<file path="src/rtl/quad_knob_position_if.sv">
// quad_knob_position_if: raw Pmod ENC pins in, bounded position out
interface quad_knob_position_if;
   logic [3:0] enc;
   logic [7:0] pos;
   logic       stepPulse;
   logic       dir;
   modport master (output enc, input pos, stepPulse, dir);
   modport slave  (input enc, output pos, stepPulse, dir);
endinterface

</file>
<file path="src/rtl/quad_knob_position.sv">
// quad_knob_position: synchronised, debounced quadrature encoder to a bounded 8-bit position
module quad_knob_position #(
   parameter int          MAX        = 159,
   parameter int          PRESET     = 0,
   parameter int          WRAP       = 1,
   parameter int          FAST_STEP  = 4,
   parameter logic [15:0] DEB_CYCLES = 16'd50000
) (
   input logic clk,
   input logic rstN,
   quad_knob_position_if.slave io
);
   typedef enum logic [2:0] {REST, CW1, CW2, CW3, CCW1, CCW2, CCW3, IDLE_WAIT} state_t;
   logic [3:0]       s1_q, s2_q, deb_q, deb_d;
   logic [3:0][15:0] cnt_q, cnt_d;
   logic             btn_q, btn_rise, up, dn, pulse_q, dir_q, dir_d;
   logic [1:0]       ab;
   logic [8:0]       step, sum, dif;
   logic [7:0]       nxt, pos_q, pos_d;
   state_t           st_q, st_d;
   always_ff @(posedge clk or negedge rstN)
      if (!rstN) begin
         s1_q    <= 4'b0011;
         s2_q    <= 4'b0011;
         deb_q   <= 4'b0011;
         cnt_q   <= '0;
         btn_q   <= 1'b0;
         st_q    <= REST;
         pos_q   <= 8'(PRESET);
         pulse_q <= 1'b0;
         dir_q   <= 1'b1;
      end else begin
         s1_q    <= io.enc;
         s2_q    <= s1_q;
         deb_q   <= deb_d;
         cnt_q   <= cnt_d;
         btn_q   <= deb_q[2];
         st_q    <= st_d;
         pos_q   <= pos_d;
         pulse_q <= pos_d != pos_q;
         dir_q   <= dir_d;
      end
   // a bit flips on the DEB_CYCLES-th consecutive cycle of disagreement
   always_comb
      for (int k = 0; k < 4; k++) begin
         cnt_d[k] = (s2_q[k] == deb_q[k] || cnt_q[k] == DEB_CYCLES - 16'd1) ? 16'd0 : cnt_q[k] + 16'd1;
         deb_d[k] = (s2_q[k] != deb_q[k] && cnt_q[k] == DEB_CYCLES - 16'd1) ? s2_q[k] : deb_q[k];
      end
   assign ab = {deb_q[0], deb_q[1]};
   always_comb begin
      st_d = st_q;
      up   = 1'b0;
      dn   = 1'b0;
      case (st_q)
         REST: st_d = ab == 2'b01 ? CW1 : ab == 2'b10 ? CCW1 : ab == 2'b00 ? IDLE_WAIT : REST;
         CW1:  st_d = ab == 2'b00 ? CW2 : ab == 2'b11 ? REST : ab == 2'b10 ? IDLE_WAIT : CW1;
         CW2:  st_d = ab == 2'b10 ? CW3 : ab == 2'b01 ? CW1 : ab == 2'b11 ? REST : CW2;
         CW3: begin
            st_d = ab == 2'b11 ? REST : ab == 2'b00 ? CW2 : ab == 2'b01 ? IDLE_WAIT : CW3;
            up   = ab == 2'b11;
         end
         CCW1: st_d = ab == 2'b00 ? CCW2 : ab == 2'b11 ? REST : ab == 2'b01 ? IDLE_WAIT : CCW1;
         CCW2: st_d = ab == 2'b01 ? CCW3 : ab == 2'b10 ? CCW1 : ab == 2'b11 ? REST : CCW2;
         CCW3: begin
            st_d = ab == 2'b11 ? REST : ab == 2'b00 ? CCW2 : ab == 2'b10 ? IDLE_WAIT : CCW3;
            dn   = ab == 2'b11;
         end
         default: st_d = ab == 2'b11 ? REST : IDLE_WAIT;
      endcase
   end
   // 9-bit arithmetic so the up-overflow and down-underflow cases are visible
   always_comb begin
      step     = deb_q[3] ? 9'(FAST_STEP) : 9'd1;
      sum      = {1'b0, pos_q} + step;
      dif      = {1'b0, pos_q} - step;
      nxt      = 8'(up ? (sum > 9'(MAX) ? (WRAP != 0 ? sum - 9'(MAX + 1) : 9'(MAX)) : sum)
                       : ({1'b0, pos_q} < step ? (WRAP != 0 ? dif + 9'(MAX + 1) : 9'd0) : dif));
      btn_rise = deb_q[2] & ~btn_q;
      pos_d    = btn_rise ? 8'(PRESET) : (up | dn) ? nxt : pos_q;
      dir_d    = (!btn_rise && (up | dn)) ? up : dir_q;
   end
   assign io.pos       = pos_q;
   assign io.stepPulse = pulse_q;
   assign io.dir       = dir_q;
endmodule

</file>
<file path="src/flat_wrapper.sv">
// flat-port wrapper written by rule: the top's interface ports become plain ports
module quad_knob_position_flat 
#(
   parameter int          MAX        = 159,
   parameter int          PRESET     = 0,
   parameter int          WRAP       = 1,
   parameter int          FAST_STEP  = 4,
   parameter logic [15:0] DEB_CYCLES = 16'd50000
)
  (clk, rstN, io_enc, io_pos, io_stepPulse, io_dir);
  quad_knob_position_if io_i ();
  input logic clk;
  input logic rstN;
  input wire logic [$bits(io_i.enc)-1:0] io_enc;
  output wire logic [$bits(io_i.pos)-1:0] io_pos;
  output wire logic [$bits(io_i.stepPulse)-1:0] io_stepPulse;
  output wire logic [$bits(io_i.dir)-1:0] io_dir;
  assign io_i.enc = io_enc;
  assign io_pos = io_i.pos;
  assign io_stepPulse = io_i.stepPulse;
  assign io_dir = io_i.dir;
  quad_knob_position #(.MAX(MAX), .PRESET(PRESET), .WRAP(WRAP), .FAST_STEP(FAST_STEP), .DEB_CYCLES(DEB_CYCLES)) u_core (.clk(clk), .rstN(rstN), .io(io_i));
endmodule
</file>
<file path="config.mk">
export PLATFORM = ihp-sg13g2
export DESIGN_NAME = quad_knob_position_flat
export DESIGN_NICKNAME = d
export VERILOG_FILES = /design/src/rtl/quad_knob_position_if.sv /design/src/rtl/quad_knob_position.sv /design/src/flat_wrapper.sv
export SDC_FILE = /design/constraint.sdc
export NUM_CORES = 1
export LEC_CHECK = 0
export BUFFER_PORTS_ARGS = -buffer_cell sg13g2_buf_2
export CORE_MARGIN = 35
export CORE_UTILIZATION = 55
export CTS_CLUSTER_SIZE = 5
export DETAILED_ROUTE_END_ITERATION = 6
export PLACE_DENSITY = 0.85
export SLEW_MARGIN = 5
export SYNTH_ARGS = -nofsm -noshare
export SYNTH_HDL_FRONTEND = slang
export SYNTH_SLANG_ARGS = --single-unit
</file>
<file path="constraint.sdc">
create_clock -name clk -period 1.2 [get_ports clk]
set_input_delay 0.12 -clock clk [delete_from_list [all_inputs] [get_ports clk]]
set_output_delay 0.12 -clock clk [all_outputs]
set_load 0.05 [all_outputs]
</file>
Word level (Yosys, flattened, before mapping)
Cells that the tools add are included.
{"block": "op_classes", "mux": 35, "n_eq_ne": 22, "n_lt_le_gt_ge": 2, "n_reduce_logical": 12, "add_sub_neg": 8, "bitwise_logic": 3}
{"cell": "adder 16 x 1 -> 16 bit, second input constant", "count": 4}
{"cell": "== test 16 bit, second input constant", "count": 4}
{"cell": "2-to-1 mux 16 bit", "count": 4}
{"cell": "2-to-1 mux 3 bit", "count": 20}
{"cell": "2-to-1 mux 8 bit", "count": 5}
{"cell": "one-hot mux 3 bit (7 select lines)", "count": 1}
{"cell": "adder 8 x 3 -> 9 bit", "count": 1}
{"cell": "== test 3 bit, second input constant", "count": 3}
{"cell": "greater-than comparator 9 x 8 -> 1 bit, second input constant", "count": 1}
{"cell": "less-than comparator 8 x 9 -> 1 bit", "count": 1}
{"cell": "adder 8 bit, second input constant", "count": 1}
{"cell": "inequality test 8 bit", "count": 1}
{"cell": "subtractor 8 bit", "count": 1}
{"cell": "subtractor 8 bit, second input constant", "count": 1}
{"cell": "== test 3 x 2 -> 1 bit, second input constant", "count": 2}
{"cell": "logical AND 1 bit", "count": 5}
{"cell": "== test 1 bit", "count": 4}
{"cell": "== test 2 bit, second input constant", "count": 2}
{"cell": "logical OR 1 bit", "count": 4}
{"cell": "2-to-1 mux 2 bit", "count": 2}
{"cell": "inequality test 1 bit", "count": 4}
{"cell": "== test 3 x 1 -> 1 bit, second input constant", "count": 1}
{"cell": "zero test 3 bit", "count": 1}
{"cell": "2-to-1 mux 1 bit", "count": 3}
{"cell": "other kinds (6)", "count": 6}
{"block": "word_totals", "wordCells": 97, "register_bits": 90}

Depth between registers and ports, before layout
Gate-level depths: netlist (run 1).
{"block": "logic_depth", "depth_word": 8, "ltp_mapped": 8, "ltp_nobuf": 5}

Least setup slack after synthesis (run 1)
OpenSTA, ideal clock, no wires.
{"block": "synth_path", "path_kind": "register to register", "startpoint": "register u_core.pos_q[0], in the netlist u_core.io.pos[0]", "endpoint": "register u_core.pulse_q, in the netlist u_core.io.stepPulse", "t_required_ns": 1.083, "path_slack_ns": -0.077, "t_arrival_ns": 1.160, "setup_time_ns": 0.117, "stages_incl_launch_ff": 7, "cell_sequence": "dfrbpq_1 > buf_4 > a21oi_1 > nor3_1 > nand3_1 > a221oi_1 > a21o_1"}
{"block": "synth_between", "elab_chain_len": 7, "elab_cells_between_ends": 12}
{"element": "from (decl)", "line": "quad_knob_position.sv:19", "source": "logic [7:0] nxt, pos_q, pos_d;"}
{"element": "from (signal assigned)", "line": "quad_knob_position.sv:29", "source": "pos_q <= 8'(PRESET);"}
{"element": "from (signal assigned)", "line": "quad_knob_position.sv:39", "source": "pos_q <= pos_d;"}
{"element": "subtractor 8 bit or adder 8 x 3 -> 9 bit (tied branches)", "line": "quad_knob_position.sv:75, quad_knob_position.sv:74"}
{"element": "adder 8 bit, or another cell as far along", "line": "quad_knob_position.sv:77", "source": ": ({1'b0, pos_q} < step ? (WRAP != 0 ? dif + 9'(MAX + 1) : 9'd0) : dif));"}
{"element": "2-to-1 mux 8 bit (on tied branches)", "line": "quad_knob_position.sv:77, quad_knob_position.sv:76"}
{"element": "2-to-1 mux 8 bit", "line": "quad_knob_position.sv:76", "source": "nxt = 8'(up ? (sum > 9'(MAX) ? (WRAP != 0 ? sum - 9'(MAX + 1) : 9'(MAX)) : sum)"}
{"element": "2-to-1 mux 8 bit (2 in series)", "line": "quad_knob_position.sv:79", "source": "pos_d = btn_rise ? 8'(PRESET) : (up | dn) ? nxt : pos_q;"}
{"element": "inequality test 8 bit *", "line": "quad_knob_position.sv:40", "source": "pulse_q <= pos_d != pos_q;"}
{"element": "to (signal assigned)", "line": "quad_knob_position.sv:40"}
{"element": "to (decl)", "line": "quad_knob_position.sv:16", "source": "logic btn_q, btn_rise, up, dn, pulse_q, dir_q, dir_d;"}
Every way passes the cells marked *; elsewhere a longest branch is shown, timed or not.
A chain may end at the register's enable or synchronous reset.

Worst setup path in the final report (run 1)
{"block": "layout_path", "startpoint": "register u_core.pos_q[4], in the netlist u_core.io.pos[4]", "endpoint": "register u_core.pulse_q, in the netlist u_core.io.stepPulse"}
Same word-level chain as after synthesis.

==> run metrics, run 1 <==
Mean Syn Cell Area 17.6 µm²; Area Overhead vs Synth 8.97%; CTS Sinks 90; Metal3 routed wirelength 4750 µm; CP arrival 1.37 ns; vias in the first global route 3449; share of layout cells above drive strength 1 10.2%; syn_nets 492; Reg clk slew, reported paths 0.04 ns; worst endpoint required time 1.42 ns; top layer in use Metal5; post-synth cell types 36; final hold slack 0.102 ns; Finished Core Util 61.9%; Max Clk Rate 869 MHz; Initial Util 56.8%; vias per cell 6.31; Fillers 713; Iter 0 DRT Violations 182; Die Wd 195 µm; post-synthesis mux area share 1.06%; GRT Total Usage 4.30%; maxcap violations 0; Simple-Gate Fraction of Synth Area 24.0%; Vias 3584; grt ovf 0; setup TNS 0 ns; xor/xnor share of the synthesized area 11.7%; Yosys reg bits 90; main combinational cell family by area after synthesis simple AND/OR/NAND/NOR gates; Final Hold Viols 0; crit share post-route 95.9%; nets 561; first-pass GRT wire length 20100 µm; Die Area 37900 µm²; slew at the pin closest to its max-slew limit 0.261 ns; compound-gate portion of the synthesized area 4.80%; overall power 6.12 mW; Cells after Synth 486; insertion delay of the later-clocked pin in the worst-skew pair 0.33 ns; Lkg Pwr 415 nW; wire length per cell 21.8 µm; H-tree levels 4; Hold WC Path Type in2async; most common cell after layout, fill and taps aside dfrbpq_1; pin count of the biggest net entering global routing 17; clk_skew 0.00463 ns; CTS tree done; router iterations before antenna repair 4; worst vdd ir 17000 µV; worst-case clock buffer depth 2; CP Class reg2reg; Slew HR 89.6%; Metal2 WL 6930 µm; Die Y 195 µm; unrepaired setup endpoints after global routing true; RePlAce Congestion 0.475; port bufs 15; max-fanout violation count 1; Mapped Area 8540 µm²; most frequent cells in the layout 88 x dfrbpq_1, 85 x nor2_1, 68 x buf_1, 36 x xnor2_1, 33 x xor2_1; status finished with violations; tap cells 0; startpoint class of the critical path flip-flop; antenna-violating nets left 0; failing checks max-fanout violations; initial antenna violation count 0; clock period minus worst slack 1.15 ns; Root Driver buf_4; PD cells 657 nW/µm²; Final Slew Violations 0; hpwl dp 8980 µm; Crit. End Element flip-flop; Max FO, Critical Path 4; Core Footprint 15000 µm²; Num CTS Buffers 17; final setup violation count 0; final wirelength 12400 µm; Metal4 wire length 695 µm; post-synthesis sequential area ratio 51.6%; Ys Warns 1; Core Rows 32; IO Pins 16; Diodes inserted 0; DRC Markers 0
-- cell type report --
class | instances | area, µm² | share of cell area, %
Inverter | 17 | 94.3 | 1.01
Clock buffer | 26 | 457 | 4.92
Timing Repair Buffer | 86 | 731 | 7.86
Clock inverter | 6 | 32.7 | 0.351
Multi-Input combinational cell | 343 | 3570 | 38.4
Sequential cell | 90 | 4410 | 47.4
-- cells in the mapped netlist (all sizes together) --
master / instances / area (µm²)
a21o: 5 / 63.5
a21oi: 9 / 81.6
a221oi: 6 / 87.1
a22oi: 3 / 32.5
and2: 11 / 99.8
and3: 4 / 50.8
and4: 10 / 145
buf: 36 / 486
dfrbpq: 90 / 4410
inv: 17 / 94.3
mux2: 5 / 90.7
nand2: 33 / 243
nand2b: 2 / 18.1
nand3: 22 / 200
nand3b: 3 / 38.1
nand4: 20 / 218
nor2: 86 / 628
nor2b: 6 / 54.4
nor3: 14 / 134
nor4: 9 / 98.0
o21ai: 16 / 145
or2: 5 / 49.0
or3: 4 / 54.4
or4: 1 / 14.5
xnor2: 36 / 523
xor2: 33 / 479
-- path summary, 6_finish.rpt --
| path | start | slack [ns] | cells past startpoint | end |
|---|---|---|---|---|
| max | u_core.io.pos[4]$_DFF_PN0_ | 0.05 | 5 | u_core.io.stepPulse$_DFF_PN0_ |
| min | rstN | 0.10 | 2 | u_core.s2_q[2]$_DFF_PN0_ |
| max reg2reg | u_core.io.pos[4]$_DFF_PN0_ | 0.05 | 5 | u_core.io.stepPulse$_DFF_PN0_ |
| min reg2reg | u_core.s1_q[2]$_DFF_PN0_ | 0.19 | 0 | u_core.s2_q[2]$_DFF_PN0_ |
| max in group asynchronous | rstN | 0.79 | 3 | u_core.io.pos[4]$_DFF_PN0_ |
| min in group clk | u_core.s1_q[2]$_DFF_PN0_ | 0.19 | 0 | u_core.s2_q[2]$_DFF_PN0_ |
-- metrics by stage --
step | instance area, µm² | setup slack (ns) | instances
floorplan | 8550 | 0.000873 | 486
global placement | 8630 | 0.0888 | 522
detailed placement | 8630 | 0.0449 | 522
CTS | 9190 | 0.0197 | 558
global route | 9300 | -0.0118 | 568
finish | 9300 | 0.0497 | 568
-- worst max-delay path, stage by stage, from the launching register on --
cell and delay [ns]:
dfrbpq_1 0.22, nand3_1 0.18, nor3_2 0.19, nand3_1 0.14, a221oi_1 0.18, a21o_1 0.14
-- flip-flops by register name, indices dropped and copies added (netlist names), 3 cells and up --
register	flops
u_core.cnt_q	64
u_core.io.pos	8
u_core.deb_q	4
u_core.s1_q	4
u_core.s2_q	4
u_core.st_q	3
-- metal layers --
metal | vias up | global-route usage, %
Metal1 | 1845 | -
Metal2 | 1594 | 11.6
Metal3 | 142 | 6.07
Metal4 | 3 | 0.157
Metal5 | - | 0
-- cell families after synthesis --
logic type                count (synthesis)
AOI/OAI and AO/OA                        39
DFF                                      90
buffers and inverters                    53
muxes                                     5
xor gates and xnor gates                 69
and+or+nand+nor                         230
-- what timing repair did --
item,in CTS,in global routing
setup buffers,0,10
hold buffers,4,0
setup endpoints to repair,0,37
gates resized for setup,0,8
endpoints found under the hold margin,4,0
-- report_power, final --
group	internal [mW]	switching [mW]
clock	1.10	0.764
combinational	0.0527	0.0805
sequential	4.09	0.0209
Power figures use the tool's default switching activity.
==> run 2, diff against run 1 <==
--- a/config.mk
+++ b/config.mk
@@ -7,10 +7,10 @@
 export LEC_CHECK = 0
 export BUFFER_PORTS_ARGS = -buffer_cell sg13g2_buf_2
 export CORE_MARGIN = 35
-export CORE_UTILIZATION = 55
+export CORE_UTILIZATION = 30
 export CTS_CLUSTER_SIZE = 5
 export DETAILED_ROUTE_END_ITERATION = 6
-export PLACE_DENSITY = 0.85
+export PLACE_DENSITY = 0.54
 export SLEW_MARGIN = 5
 export SYNTH_ARGS = -nofsm -noshare
 export SYNTH_HDL_FRONTEND = slang
==> run 2 against run 1 <==
  * The flow still finishes with violations (max-fanout violations)
  * Global-route usage decreased by 1.3 points
  * Critical path depth unchanged
  * Sequential power about the same
  * Design area is 2.9% higher
  * Clock power increased by 56%
  * Critical endpoint is now u_core.io.pos[6]$_DFF_PN0_
  * Largest cell class unchanged
  * Largest power group unchanged
==> run metrics, run 2 (synthesized netlist as in run 1, its figures left out) <==
Root Driver buf_8; Die Wd 239 µm; DRC Markers 0; max reg flops 64; Die Area 57000 µm²; crit share post-route 93.8%; Critical Path Start u_core.st_q[2]$_DFF_PN0_; IO Pins 16; PD cells 748 nW/µm²; slew at the pin closest to its max-slew limit 0.229 ns; status finished with violations; share of layout cells above drive strength 1 11.4%; most common cell after layout, fill and taps aside dfrbpq_1; final setup violation count 0; Core Footprint 27400 µm²; tap cells 0; hpwl dp 9250 µm; pin count of the biggest net entering global routing 17; vias in the first global route 3477; Num CTS Buffers 17; crit path to u_core.io.pos[6]$_DFF_PN0_; Post-Place Worst Slack 0.0148 ns; Hold WC Path Type in2async; Diodes inserted 0; Lkg Pwr 1160 nW; Switching Share 14.0%; antenna-violating nets left 0; Largest Register u_core.cnt_q; worst vdd ir 15200 µV; RR Endpoint u_core.io.pos[6]$_DFF_PN0_; Max Clk Rate 888 MHz; startpoint class of the critical path flip-flop; r2r setup slk 0.07 ns; Final Hold Viols 0; stages on the worst setup path 5; final worst slack 0.0739 ns; Core Rows 43; Slew HR 90.9%; maxcap violations 0; initial antenna violation count 0; Iter 0 DRT Violations 113; RePlAce Congestion 0.470; Final Slew Violations 0; Area Overhead vs Synth 12.2%; CP max stage cell or4_1; H-tree levels 4; final hold slack 0.0741 ns; CTS Sinks 90; Worst Path Buf+Inv 0; Vias 3347; grt ovf 0; first-pass GRT wire length 20500 µm; vias per cell 6.03; GRT Total Usage 2.98%; CP Cell Sequence xor2_1 -> nand3_1 -> or4_1 -> mux2_1 -> a221oi_1; Initial Util 31.2%; clk_skew 0.00839 ns; nets 557; insertion delay of the later-clocked pin in the worst-skew pair 0.30 ns; CTS tree done; CP Class reg2reg; CP max stage delay 0.25 ns; worst reg2reg path depth 5; Finished Layout Cells 555; final wirelength 12400 µm; Die Y 239 µm; worst-case clock buffer depth 2; Comb pwr share 1.8%; kind of cell adding the most delay to the critical path simple AND/OR/NAND/NOR gates; setup TNS 0 ns; port bufs 15; wire length per cell 22.3 µm; worst endpoint required time 1.36 ns; clock network power share 40.6%; Crit. End Element flip-flop; router iterations before antenna repair 4; CP arrival 1.29 ns; max-fanout violation count 1; Reg clk slew, reported paths 0.03 ns; failing checks max-fanout violations; DP Cell Count 522; switching pwr 1.00 mW; Max FO, Critical Path 4; Internal Power 6.16 mW; Finished Core Util 35.0%; clock period minus worst slack 1.13 ns; part of the power in registers 57.6%; most frequent cells in the layout 88 x dfrbpq_1, 85 x nor2_1, 48 x buf_1, 36 x xnor2_1, 33 x xor2_1; R2R Path Start u_core.st_q[2]$_DFF_PN0_
run 2: changes by cell type in the layout (fill, tap and decap cells not counted), sizes merged:
cell and delta:
buf -13
run 2: what timing repair did:
| item | in CTS | in global routing |
|---|---|---|
| hold buffers | 4 | 0 |
| setup endpoints to repair | 1 | 38 |
| setup buffers | 0 | 6 |
| hold endpoints to repair | 4 | 0 |
| pin swaps | 1 | 6 |
| gates resized for setup | 0 | 7 |
run 2: worst register-to-register path, delay by kind of cell, from the launching register on:
family	cells	stage delay (ns)
AND/OR/NAND/NOR	2	0.37
XOR/XNOR	1	0.14
flip-flops	1	0.21
multiplexers	1	0.14
AO/OA/AOI/OAI	1	0.14
run 2: power by group through the flow:
stage | sequential, mW | clock, mW | combinational, mW
global route | 4.12 | 3.11 | 0.148
floorplan | 4.16 | 0 | 0.0443
CTS | 4.12 | 2.99 | 0.135
finish | 4.12 | 2.91 | 0.132
global placement | 4.15 | 0 | 0.123
detailed placement | 4.16 | 0 | 0.125
run 2: worst min-delay path by stage:
| stage | from | to | slack (ns) | cells past startpoint |
|---|---|---|---|---|
| floorplan | io_enc[2] | u_core.s1_q[2]$_DFF_PN0_ | 0.15 | 0 |
| global route | rstN | u_core.io.pos[4]$_DFF_PN0_ | 0.06 | 1 |
| finish | rstN | u_core.io.pos[4]$_DFF_PN0_ | 0.07 | 1 |
| detailed placement | u_core.s1_q[2]$_DFF_PN0_ | u_core.s2_q[2]$_DFF_PN0_ | 0.18 | 0 |
| global placement | u_core.s1_q[2]$_DFF_PN0_ | u_core.s2_q[2]$_DFF_PN0_ | 0.19 | 0 |
| CTS | rstN | u_core.io.pos[4]$_DFF_PN0_ | 0.06 | 1 |
run 2: metal layers:
| metal | vias up | wire length, µm | track usage, % |
|---|---|---|---|
| Metal1 | 1830 | - | - |
| Metal2 | 1476 | 7060 | 7.55 |
| Metal3 | 41 | 5200 | 4.62 |
| Metal4 | 0 | 100 | 0.0298 |
| Metal5 | - | 0 | 0 |
run 2: final cells by class:
cell class	instances	area [µm²]
fillers	1758	17800
multi-input cells	343	3570
repair buffers	82	720
flip-flops and latches	90	4410
clock buffers	17	749
clock inverters	6	32.7
inverters	17	94.3
run 2: per-stage QoR:
step	total power, mW	cell area, µm²
after floorplan	4.20	8550
after global placement	4.28	8640
after detailed placement	4.28	8640
after CTS	7.24	9490
after global routing	7.38	9580
final	7.16	9580
==> run 3, diff against run 2 <==
--- a/config.mk
+++ b/config.mk
@@ -6,11 +6,14 @@
 export NUM_CORES = 1
 export LEC_CHECK = 0
 export BUFFER_PORTS_ARGS = -buffer_cell sg13g2_buf_2
+export CAP_MARGIN = 15
+export CELL_PAD_IN_SITES_DETAIL_PLACEMENT = 0
+export CELL_PAD_IN_SITES_GLOBAL_PLACEMENT = 1
 export CORE_MARGIN = 35
 export CORE_UTILIZATION = 30
 export CTS_CLUSTER_SIZE = 5
 export DETAILED_ROUTE_END_ITERATION = 6
-export PLACE_DENSITY = 0.54
+export PLACE_DENSITY = 0.62
 export SLEW_MARGIN = 5
 export SYNTH_ARGS = -nofsm -noshare
 export SYNTH_HDL_FRONTEND = slang
==> run 3 against run 2 <==
  * The flow still finishes with violations (max-fanout violations)
  * Critical path depth unchanged
  * Combinational power is 3% higher
  * Routed wire length up 2.5%
  * Via count rose by 2.7%
  * Flip-flop and latch count unchanged
  * Sequential share of layout area is 0.70 points lower
  * Register-to-register slack worse by 0.03 ns
  * Sequential power is essentially flat
  * Clock skew shrank 0.0035 ns
  * Worst hold slack improved by 0.10 ns
  * Global-route usage is 0.086 points higher
  * Utilization rose by 0.60 points
  * Highest routed layer is now Metal5
==> run metrics, run 3 (synthesized netlist as in run 1, its figures left out) <==
slew at the pin closest to its max-slew limit 0.268 ns; Lkg Pwr 1150 nW; IO Pins 16; most common cell after layout, fill and taps aside nor2_1; max-fanout violation count 1; Largest Register u_core.cnt_q; insertion delay of the later-clocked pin in the worst-skew pair 0.30 ns; unrepaired setup endpoints after global routing true; GRT Total Usage 3.06%; Max FO, Critical Path 4; worst reg2reg path depth 5; nets 577; crit share post-route 96.3%; Internal Power 6.16 mW; Slew HR 89.3%; Max Clk Rate 865 MHz; CP Class reg2reg; PD cells 737 nW/µm²; Core Rows 43; hpwl dp 9390 µm; startpoint class of the critical path flip-flop; worst vdd ir 6060 µV; CP max stage delay 0.25 ns; max reg flops 64; switching pwr 1.02 mW; CP max stage cell or4_1; R2R Path Start u_core.io.pos[4]$_DFF_PN0_; Hold WC Path Type in2async; clock network power share 40.7%; RR Endpoint u_core.io.stepPulse$_DFF_PN0_; tap cells 0; most frequent cells in the layout 85 x nor2_1, 84 x dfrbpq_1, 71 x buf_1, 36 x xnor2_1, 33 x xor2_1; Vias 3439; final setup violation count 0; Finished Core Util 35.6%; Root Driver buf_8; setup TNS 0 ns; r2r setup slk 0.04 ns; Die Y 239 µm; pin count of the biggest net entering global routing 17; Initial Util 31.2%; antenna-violating nets left 0; part of the power in registers 57.4%; CTS Sinks 90; CP arrival 1.34 ns; first-pass GRT wire length 21100 µm; Reg clk slew, reported paths 0.03 ns; CP Cell Sequence buf_2 -> or3_2 -> or4_1 -> a221oi_1 -> a21o_1; initial antenna violation count 0; clock period minus worst slack 1.16 ns; port bufs 15; Core Footprint 27400 µm²; overall power 7.18 mW; Iter 0 DRT Violations 135; status finished with violations; Die Area 57000 µm²; clk_skew 0.00489 ns; CTS tree done; Crit. End Element flip-flop; vias per cell 5.98; Final Slew Violations 0; final wirelength 12700 µm; RePlAce Congestion 0.474; share of layout cells above drive strength 1 11.8%; vias in the first global route 3595; Comb pwr share 1.9%; grt ovf 0; Num CTS Buffers 17; maxcap violations 0; Switching Share 14.2%; router iterations before antenna repair 4; Diodes inserted 0; worst-case clock buffer depth 2; Die Wd 239 µm; worst endpoint required time 1.38 ns; Final Hold Viols 0; Area Overhead vs Synth 14.1%; failing checks max-fanout violations; wire length per cell 22.0 µm; H-tree levels 4; DRC Markers 0
-- run 3: cell count changes in the layout (fill, tap and decap cells not counted) --
cell	change
buf_1	+23
dfrbpq_1	-4
dfrbpq_2	+4
buf_2	-2
nor4_1	-2
nor4_2	+2
and4_1	-1
and4_2	+1
buf_8	-1
nor3_1	-1
nor3_2	+1
-- run 3: worst max path at each step --
stage	startpoint	endpoint	slack (ns)
CTS	u_core.cnt_q[50]$_DFF_PN0_	u_core.cnt_q[62]$_DFF_PN0_	0.02
finish	u_core.io.pos[4]$_DFF_PN0_	u_core.io.stepPulse$_DFF_PN0_	0.04
floorplan	u_core.io.pos[1]$_DFF_PN0_	u_core.io.stepPulse$_DFF_PN0_	0.0009
detailed placement	u_core.cnt_q[18]$_DFF_PN0_	u_core.cnt_q[29]$_DFF_PN0_	-0.0005
global placement	u_core.cnt_q[6]$_DFF_PN0_	u_core.cnt_q[9]$_DFF_PN0_	0.05
global route	u_core.cnt_q[3]$_DFF_PN0_	u_core.cnt_q[13]$_DFF_PN0_	-0.04
-- run 3: per-layer routing --
layer	vias up	track usage, %	wire (µm)
Metal1	1870	-	-
Metal2	1527	7.44	7040
Metal3	38	5.04	5500
Metal4	4	0	109
Metal5	-	0	10
-- run 3: critical path: cells and delay by family, from the launching register on --
| family | cells | cell delay (ns) |
|---|---|---|
| AO/OA/AOI/OAI | 2 | 0.33 |
| AND/OR/NAND/NOR | 2 | 0.45 |
| buffers and inverters | 1 | 0.07 |
| flip-flops | 1 | 0.18 |
-- run 3: timing repair --
item	in CTS	in global routing
resized for setup	0	16
hold endpoints to repair	4	0
endpoints found under the setup margin	2	54
hold buffers	4	0
pin swaps	1	19
setup buffers	1	18
-- run 3: power by group through the flow --
stage               Sequential [mW]  Combinational [mW]  Clock, mW
CTS                            4.12               0.136       3.00
global placement               4.15               0.126          0
global route                   4.12               0.153       3.11
finish                         4.12               0.136       2.93
floorplan                      4.16              0.0443          0
detailed placement             4.16               0.127          0
-- run 3: cell type report --
type	count	area [µm²]
sequential	90	4420
clock buffer	17	749
timing repair buffer	102	846
clock inverter	6	32.7
multi-input combinational	343	3600
inverter	17	94.3
fill	1753	17600
-- run 3: stage by stage --
stage               hold slack, ns  std cells  area (µm²)  setup slack (ns)
floorplan                    0.152        486        8550          0.000873
global placement             0.186        529        8670            0.0544
detailed placement           0.185        529        8670         -0.000506
CTS                          0.189        557        9540            0.0233
global route                 0.183        575        9740           -0.0407
finish                       0.175        575        9740            0.0442
